**src/rtl/gl_pkg.sv**
```systemverilog
// Shared vertex layout and float constants for the triangle feeder and rasterizer benches.
// Pure declarations; no logic, no latency.
// Vertices are {x, y, z} IEEE-754 singles and pass through every block bit-exact.
package gl_pkg;

    localparam int VW = 96;

    localparam int X_MSB = 95;
    localparam int X_LSB = 64;
    localparam int Y_MSB = 63;
    localparam int Y_LSB = 32;
    localparam int Z_MSB = 31;
    localparam int Z_LSB = 0;

    localparam logic [31:0] FP_ONE = 32'h3F80_0000;
    localparam logic [31:0] FP_TWO = 32'h4000_0000;
    localparam logic [31:0] FP_TEN = 32'h4120_0000;

    typedef logic [VW-1:0] vtx_t;

    function automatic vtx_t mk_vtx(input logic [31:0] x, input logic [31:0] y, input logic [31:0] z);
        vtx_t v;
        v[X_MSB:X_LSB] = x;
        v[Y_MSB:Y_LSB] = y;
        v[Z_MSB:Z_LSB] = z;
        return v;
    endfunction

endpackage

```
**src/rtl/gl_tri_fifo.sv**
```systemverilog
// Generic W-wide, DEPTH-deep synchronous FIFO with occupancy count.
// Latency: a push is visible at the head one edge later; head data is read combinationally.
// Backpressure: push ignored when full, pop ignored when empty; callers gate on full/empty.
module gl_tri_fifo #(
    parameter  int W     = 288,
    parameter  int DEPTH = 4,
    localparam int AW    = $clog2(DEPTH),
    localparam int CW    = AW + 1
) (
    input  logic          clk,
    input  logic          rst_n,
    input  logic          push,
    input  logic [W-1:0]  push_dat,
    input  logic          pop,
    output logic [W-1:0]  pop_dat,
    output logic          full,
    output logic          empty,
    output logic [CW-1:0] count
);

    logic [W-1:0]  mem [DEPTH];
    logic [AW-1:0] wr_ptr;
    logic [AW-1:0] rd_ptr;
    logic          do_push;
    logic          do_pop;

    // Occupancy comes from the counter; pointers alone cannot tell full from empty.
    assign full    = (count == CW'(DEPTH));
    assign empty   = (count == '0);
    assign do_push = push && !full;
    assign do_pop  = pop && !empty;
    assign pop_dat = mem[rd_ptr];

    always_ff @(posedge clk or negedge rst_n) begin
        if (!rst_n) begin
            for (int i = 0; i < DEPTH; i++) begin
                mem[i] <= '0;
            end
        end else if (do_push) begin
            mem[wr_ptr] <= push_dat;
        end
    end

    always_ff @(posedge clk or negedge rst_n) begin
        if (!rst_n) begin
            wr_ptr <= '0;
            rd_ptr <= '0;
            count  <= '0;
        end else begin
            if (do_push) begin
                wr_ptr <= wr_ptr + 1'b1;
            end
            if (do_pop) begin
                rd_ptr <= rd_ptr + 1'b1;
            end
            case ({do_push, do_pop})
                2'b10:   count <= count + 1'b1;
                2'b01:   count <= count - 1'b1;
                default: count <= count;
            endcase
        end
    end

endmodule

```
**src/rtl/gl_triangle_feeder.sv**
```systemverilog
// Assembles vertex triples into triangles and queues them for gl_rasterizer.
// Latency: triangle visible at fifo_in1..3 one cycle after its third vertex is accepted.
// Backpressure: vtx_ready drops only on a third vertex while the queue is full (registered state only).
module gl_triangle_feeder #(
    parameter int DEPTH = 4,
    parameter int VW    = 96
) (
    input  logic                     clk,
    input  logic                     rst_n,
    input  logic                     vtx_valid,
    input  logic [VW-1:0]            vtx_data,
    output logic                     vtx_ready,
    input  logic                     tri_flush,
    output logic [VW-1:0]            fifo_in1,
    output logic [VW-1:0]            fifo_in2,
    output logic [VW-1:0]            fifo_in3,
    output logic                     fifo_ready,
    input  logic                     raster_ready,
    output logic [$clog2(DEPTH):0]   tri_count
);

    import gl_pkg::*;

    typedef struct packed {
        logic [VW-1:0] v0;
        logic [VW-1:0] v1;
        logic [VW-1:0] v2;
    } tri_t;

    localparam logic [1:0] IDX_A = 2'd0;
    localparam logic [1:0] IDX_B = 2'd1;
    localparam logic [1:0] IDX_C = 2'd2;

    logic [1:0]    idx;
    logic [VW-1:0] slot_a;
    logic [VW-1:0] slot_b;
    logic          vtx_acc;
    logic          tri_push_vld;
    tri_t          tri_push_dat;
    tri_t          tri_head_dat;
    logic          fifo_full;
    logic          fifo_empty;

    assign vtx_ready    = !((idx == IDX_C) && fifo_full);
    assign vtx_acc      = vtx_valid && vtx_ready;
    // A flush coincident with the closing vertex drops the whole triangle.
    assign tri_push_vld = vtx_acc && (idx == IDX_C) && !tri_flush;
    assign tri_push_dat = '{v0: slot_a, v1: slot_b, v2: vtx_data};

    always_ff @(posedge clk or negedge rst_n) begin
        if (!rst_n) begin
            idx    <= IDX_A;
            slot_a <= '0;
            slot_b <= '0;
        end else if (tri_flush) begin
            idx <= IDX_A;
        end else if (vtx_acc) begin
            case (idx)
                IDX_A: begin
                    slot_a <= vtx_data;
                    idx    <= IDX_B;
                end
                IDX_B: begin
                    slot_b <= vtx_data;
                    idx    <= IDX_C;
                end
                default: idx <= IDX_A;
            endcase
        end
    end

    gl_tri_fifo #(
        .W     ($bits(tri_t)),
        .DEPTH (DEPTH)
    ) u_tri_fifo (
        .clk      (clk),
        .rst_n    (rst_n),
        .push     (tri_push_vld),
        .push_dat (tri_push_dat),
        .pop      (raster_ready),
        .pop_dat  (tri_head_dat),
        .full     (fifo_full),
        .empty    (fifo_empty),
        .count    (tri_count)
    );

    assign fifo_ready = !fifo_empty;
    assign fifo_in1   = tri_head_dat.v0;
    assign fifo_in2   = tri_head_dat.v1;
    assign fifo_in3   = tri_head_dat.v2;

endmodule

```
**config.mk**
```make
export PLATFORM = ihp-sg13g2
export DESIGN_NAME = gl_triangle_feeder
export DESIGN_NICKNAME = d
export VERILOG_FILES = /design/src/rtl/gl_pkg.sv /design/src/rtl/gl_tri_fifo.sv /design/src/rtl/gl_triangle_feeder.sv
export SDC_FILE = /design/constraint.sdc
export NUM_CORES = 2
export LEC_CHECK = 0
export BUFFER_PORTS_ARGS = -buffer_cell sg13g2_buf_2
export CORE_MARGIN = 22
export CORE_UTILIZATION = 26
export DETAILED_ROUTE_END_ITERATION = 10
export MAX_ROUTING_LAYER = Metal4
export SYNTH_ARGS = -nofsm -noshare
export SYNTH_HDL_FRONTEND = slang
export SYNTH_SLANG_ARGS = --single-unit
```
**constraint.sdc**
```tcl
create_clock -name clk -period 3.4 [get_ports clk]
set_input_delay 0.34 -clock clk [delete_from_list [all_inputs] [get_ports clk]]
set_output_delay 0.34 -clock clk [all_outputs]
set_load 0.01 [all_outputs]
```
== Word level (Yosys, flattened, before mapping) ==
Cells that the tools add are included.

* Register bits: 1353
* Input bits: 101
* Output and inout bits: 293
* Logic and storage cells: 52

* Add/subtract/negate cells: 4
* $lt $le $gt $ge: 3
* Equal/unequal tests: 5
* Muxes and demuxes: 10
* Bitwise operators: 3
* Reductions and logical operators: 17

{| class="wikitable"
|+ Operator list
! kind !! number
|-
| bitwise mux 1152 bit || 1
|-
| 2-to-1 mux 288 bit || 3
|-
| binary-select mux 288 bit (select 2 bit) || 1
|-
| demux 288 bit (select 2 bit) || 1
|-
| logical AND 1 bit || 7
|-
| >= comparator 3 bit, second input constant || 2
|-
| NOT 2 -> 3 bit || 2
|-
| case mux 3 bit (2 select lines) || 1
|-
| AND reduction 3 bit || 2
|-
| adder 2 x 1 -> 2 bit, second input constant || 2
|-
| == test 2 x 1 -> 1 bit, second input constant || 2
|-
| == test 2 bit, second input constant || 2
|-
| zero test 1 bit || 4
|-
| 2-to-1 mux 2 bit || 2
|-
| case mux 2 bit (2 select lines) || 1
|-
| nonzero test 2 bit || 2
|-
| adder 3 x 1 -> 3 bit, second input constant || 1
|-
| == test 3 bit, second input constant || 1
|-
| zero test 3 bit || 1
|-
| less-than comparator 3 x 1 -> 1 bit, second input constant || 1
|-
| subtractor 3 x 1 -> 3 bit, second input constant || 1
|-
| zero test 2 bit || 1
|-
| NOT 1 bit || 1
|}

== Depth between registers and ports, before layout ==
* Depth in word-level cells: 9
* Depth in mapped cells: 11
* Gate-level depth less buffers: 4

== Hierarchy ==
Synthesis repeated with hierarchy kept, for this count alone.

* Cells, all modules: 3271
* Area, all modules: 107447.0 um2

{| class="wikitable"
|+ By module, submodules not included
! module !! times used !! cells an instance !! area an instance (um2) !! sequential area each (um2)
|-
| gl_tri_fifo || 1 || 2849 || 93900.6 || 56778.0
|-
| gl_triangle_feeder || 1 || 422 || 13546.3 || 9503.8
|}

== Least setup slack after synthesis ==
No wires, ideal clock.

* Path kind: input to register
* Start point: input vtx_valid
* End point: register u_tri_fifo.mem[485] (netlist bit)
* Setup time: 0.122 ns
* Data arrival time: 1.337 ns
* Setup slack: 1.941 ns
* Stages on the path: 11
* Path through: buf_8 > nor2b_2 > buf_8 > nand2_2 > buf_8 > nor4_2 > buf_2 > buf_16 > buf_16 > buf_16 > mux2_1

* Word-level cells in the longest chain between the ends: 4

{| class="wikitable"
|+ RTL lines
! element !! RTL line !! RTL
|-
| start: declaration || gl_triangle_feeder.sv:10 || <nowiki>input logic vtx_valid,</nowiki>
|-
| logical AND 1 bit || gl_triangle_feeder.sv:45 || <nowiki>assign vtx_acc = vtx_valid && vtx_ready;</nowiki>
|-
| logical AND 1 bit (2 in a row) || gl_triangle_feeder.sv:47 || <nowiki>assign tri_push_vld = vtx_acc && (idx == IDX_C) && !tri_flush;</nowiki>
|-
| logical AND 1 bit || gl_tri_fifo.sv:30 || <nowiki>assign do_push = push && !full;</nowiki>
|-
| end signal: indexed assignment || gl_tri_fifo.sv:40 || <nowiki>mem[wr_ptr] <= push_dat;</nowiki>
|-
| end: declaration || gl_tri_fifo.sv:21 || <nowiki>logic [W-1:0] mem [DEPTH];</nowiki>
|}

No other way between the ends.
A chain may end at the register's enable or synchronous reset.

== Worst setup path in the final report ==
* Start point: register u_tri_fifo.rd_ptr[0]
* End point: output fifo_in3[46]

* Word-level cells in the longest chain between the ends: 4

{| class="wikitable"
|+ RTL lines
! element !! RTL line !! RTL
|-
| start: declaration || gl_tri_fifo.sv:23 || <nowiki>logic [AW-1:0] rd_ptr;</nowiki>
|-
| start signal: assignment || gl_tri_fifo.sv:54 || <nowiki>rd_ptr <= rd_ptr + 1'b1;</nowiki>
|-
| NOT 2 -> 3 bit (implied by the code) || gl_tri_fifo.sv:32 || <nowiki>assign pop_dat = mem[rd_ptr];</nowiki>
|-
| binary-select mux 288 bit (select 2 bit) || gl_tri_fifo.sv:32 ||
|-
| 2-to-1 mux 288 bit (implied by the code) (2 in a row) || gl_tri_fifo.sv:32 ||
|-
| end: declaration || gl_triangle_feeder.sv:16 || <nowiki>output logic [VW-1:0] fifo_in3,</nowiki>
|}

No other way between the ends. The select of a mux whose other input is x is not followed.

==> results by group <==
Floorplanning
  • I/O Pins: 394
  • DIE AREA: ~480000 um2
  • Initial core utilization: 0.261
  • Die Y: just under 700 um
  • Die width: 693 um
  • Site Rows: between 150 and 200
  • # Taps: 0
  • Core Area: between 400000 and 500000 um2

Critical path
  • WP data required: 3.06 ns
  • Max stage delay on crit path: ~0.42 ns
  • Worst r2r path cells: 8
  • CP cell instances: buf_8, buf_4, buf_2, buf_1, mux4_1, buf_2
  • FF-to-FF End: u_tri_fifo.mem[772]
  • Reg-to-reg startpoint: idx[1]
  • CP endpoint kind: primary output
  • CP arrival: approximately 2.2 ns
  • Crit Path Max Fanout: 8
  • Slowest-stage cell, CP: buf_1
  • FF-to-FF setup slack: 1.08 ns
  • CP startpoint kind: flop
  • Crit path kind: reg -> out
  • Most frequent CP cell: buf_2
  • Family with the most delay on the worst path: buffers and inverters
  • Buf/Inv on CP: 5

Timing
  • Slew @ Worst Pin: roughly 0.70 ns
  • Fin worst setup slack: around 0.9 ns
  • Maximum clock rate: around 400 MHz
  • Final clock period utilization by the worst path: 0.732
  • Slew margin rel.: 0.722
  • RSZ-0062 raised after global routing: false
  • # setup viols final: 0
  • Min Tclk post-route: approximately 2.5 ns
  • Setup TNS: 0 ns
  • Hold Slack: between 0.15 and 0.2 ns
  • Clock Skew: between 0.015 and 0.02 ns
  • Max-fanout violation count: 1
  • Final Hold Viols: 0
  • Max Slew Vio Count: 0

Drt
  • DR vias/cell: 7.16
  • DR WL Metal4: 791 um
  • # DRC: 0
  • Post-route ant nets: 0
  • Wire per inst: about 50 um
  • Drt pass-1 iters: 4
  • Wire length on Metal2: ~110 mm
  • Metal3 WL post-DR: about 110 mm
  • Starting DRT DRC Count: between 1000 and 1500
  • Via count: 31197
  • Post-Route WL: ~220 mm

Clock tree
  • Worst skew pair latency: 0.45 ns
  • Clk slew on worst S/H paths: approximately 0.02 ns
  • CTS buffer count: ~220
  • Clock buffer depth: 4
  • H-tree Lvls: 5
  • CTS sink count: roughly 1400
  • Post_cts resized: 0
  • CTS root buf: buf_16
  • CTS tree: built
  • Setup repair bufs after CTS: 0
  • Hold buffer count at CTS: 39

Yosys
  • Yosys reg bits: approximately 1400
  • YS warnings: 1
  • Syn_nets: approximately 3700
  • Synth Flop Type: dfrbpq_1
  • Leading area contributor after synthesis: dfrbpq_1
  • Yosys top cell area share: 0.606
  • Avg Cell Area, Syn: slightly above 30 um2
  • Main combinational cell family by area after synthesis: multiplexers
  • Area of the mapped netlist: between 100000 and 150000 um2
  • XOR/XNOR Fraction of Synth Area: 0.000530
  • Compound-gate portion of the synthesized area: 0.000879
  • Simple-gate share of the synthesized area: 0.00368
  • Post-synthesis cell count: 3566
  • Synth unique cells: 30
  • Mux share of post-synthesis cell area: 0.323
  • Top cells by area, synth: dfrbpq_1 61%, mux2_1 22%, mux4_1 10%
  • Sequential area share after synthesis: 0.606

Flow run
  • Max_cap viols: 0

Power
  • Worst vdd ir: ~7.5 mV
  • Leakage: 19600 nW
  • PwrDens: between 400 and 500 nW/um2

Cells and area
  • Most frequent cells in the layout: 1353 x dfrbpq_1, 1345 x mux2_1, 525 x buf_1
  • # fillers: around 26000
  • Layout overhead on the synthesized area: 11.7%
  • Share of layout cells above drive strength 1: 0.166
  • Most common cell after layout, fill and taps aside: dfrbpq_1
  • Final design utilization: 0.292
  • Nets@finish: 4444
  • Finished Cell Area: roughly 120000 um2

Worst hold path
  • WHS Endpoint: u_tri_fifo.rd_ptr[0]
  • Hold Path Class: in -> reg
  • Hold path startpoint: raster_ready
  • Hold Path Cell Cnt: 3

Placed design
  • Placed Instance Area: around 110000 um2
  • Port Buf Inserts: 393
  • Gpl congestion: 0.662
  • Detailed-placement wirelength estimate: about 160 mm
  • Dpl ws: about 0.53 ns

GRT
  • Pin count of the biggest net entering global routing: 17
  • Initial antenna violation count: 5
  • First-pass GRT wire length: 315 mm
  • Total track usage: 0.0790
  • Vias in the first global route: ~36000
  • Grt total ovfl: 0

Status
  • Outcome: finished, violations left
  • Failing checks: max-fanout violations
[worst register-to-register path, stage delays in order, from the launching register on]
cell,delay (ns)
dfrbpq_1,0.25
nor2b_2,0.19
nand2_2,0.13
buf_1,0.15
nor4_2,0.55
buf_8,0.26
buf_2,0.17
buf_1,0.27
mux2_1,0.23
[sequential cells by signal (all words and copies together) (netlist names)]
signal and count:
u_tri_fifo.rd_ptr 2, slot_b 96, u_tri_fifo.wr_ptr 2, u_tri_fifo.count 3
slot_a 96, u_tri_fifo.mem 1152, idx 2
[logic make-up (layout without fill, tap and decap cells)]
| kind of cell | Yosys count | count (layout) |
|---|---|---|
| flip-flops | 1353 | 1353 |
| other | 0 | 1 |
| AO/OA/AOI/OAI | 10 | 10 |
| buffers and inverters | 529 | 1319 |
| AND/OR/NAND/NOR | 37 | 37 |
| multiplexers | 1633 | 1633 |
| XOR/XNOR | 4 | 4 |
[power breakdown]
part | internal, mW | switching, mW
Clock | 9.80 | 4.95
Combinational | 5.71 | 3.25
Sequential | 25.3 | 1.26
[cell type report]
type                    count  area (um2)  area share
clock buffers             229       10400      0.0849
diodes                      1        5.44   0.0000445
flip-flops and latches   1353       66300       0.542
multi-input cells        1684       35900       0.294
inverters                   3        16.3    0.000134
repair buffers           1082        9640      0.0788
clock inverters             5        30.8    0.000252
[metrics by stage]
stage                     total power, mW  std cells
after floorplan                      33.0       3566
after global placement               35.7       4052
after detailed placement             35.8       4052
after CTS                            50.5       4325
after global routing                 51.8       4357
final                                50.3       4357
[Yosys cell counts, types with 3 or more instances]
master	instances
xnor2_1	4
buf_1	339
buf_16	48
dfrbpq_1	1353
buf_4	5
mux2_1	1345
nand3_1	3
buf_2	45
nor4_2	3
inv_1	3
buf_8	89
a21oi_1	8
nand2_1	4
nand3b_1	3
nor2b_1	6
nor2_1	4
mux4_1	288
[worst max-delay path by stage]
stage,from,to,cells past startpoint
after global placement,vtx_valid,u_tri_fifo.mem[680],9
after detailed placement,vtx_valid,u_tri_fifo.mem[775],9
after global routing,u_tri_fifo.rd_ptr[1],fifo_in2[16],5
final,u_tri_fifo.rd_ptr[0],fifo_in3[46],6
after floorplan,vtx_valid,u_tri_fifo.mem[485],11
after CTS,u_tri_fifo.rd_ptr[1],fifo_in1[17],5
[layer usage]
layer	part of all wire	vias to the layer above	GRT usage
Metal4	0.0036	0	0.000110
Metal2	0.50	15270	0.126
Metal3	0.50	84	0.105
Metal5	0	-	-
Metal1	-	15843	-
(Power assumes the default switching activity.)
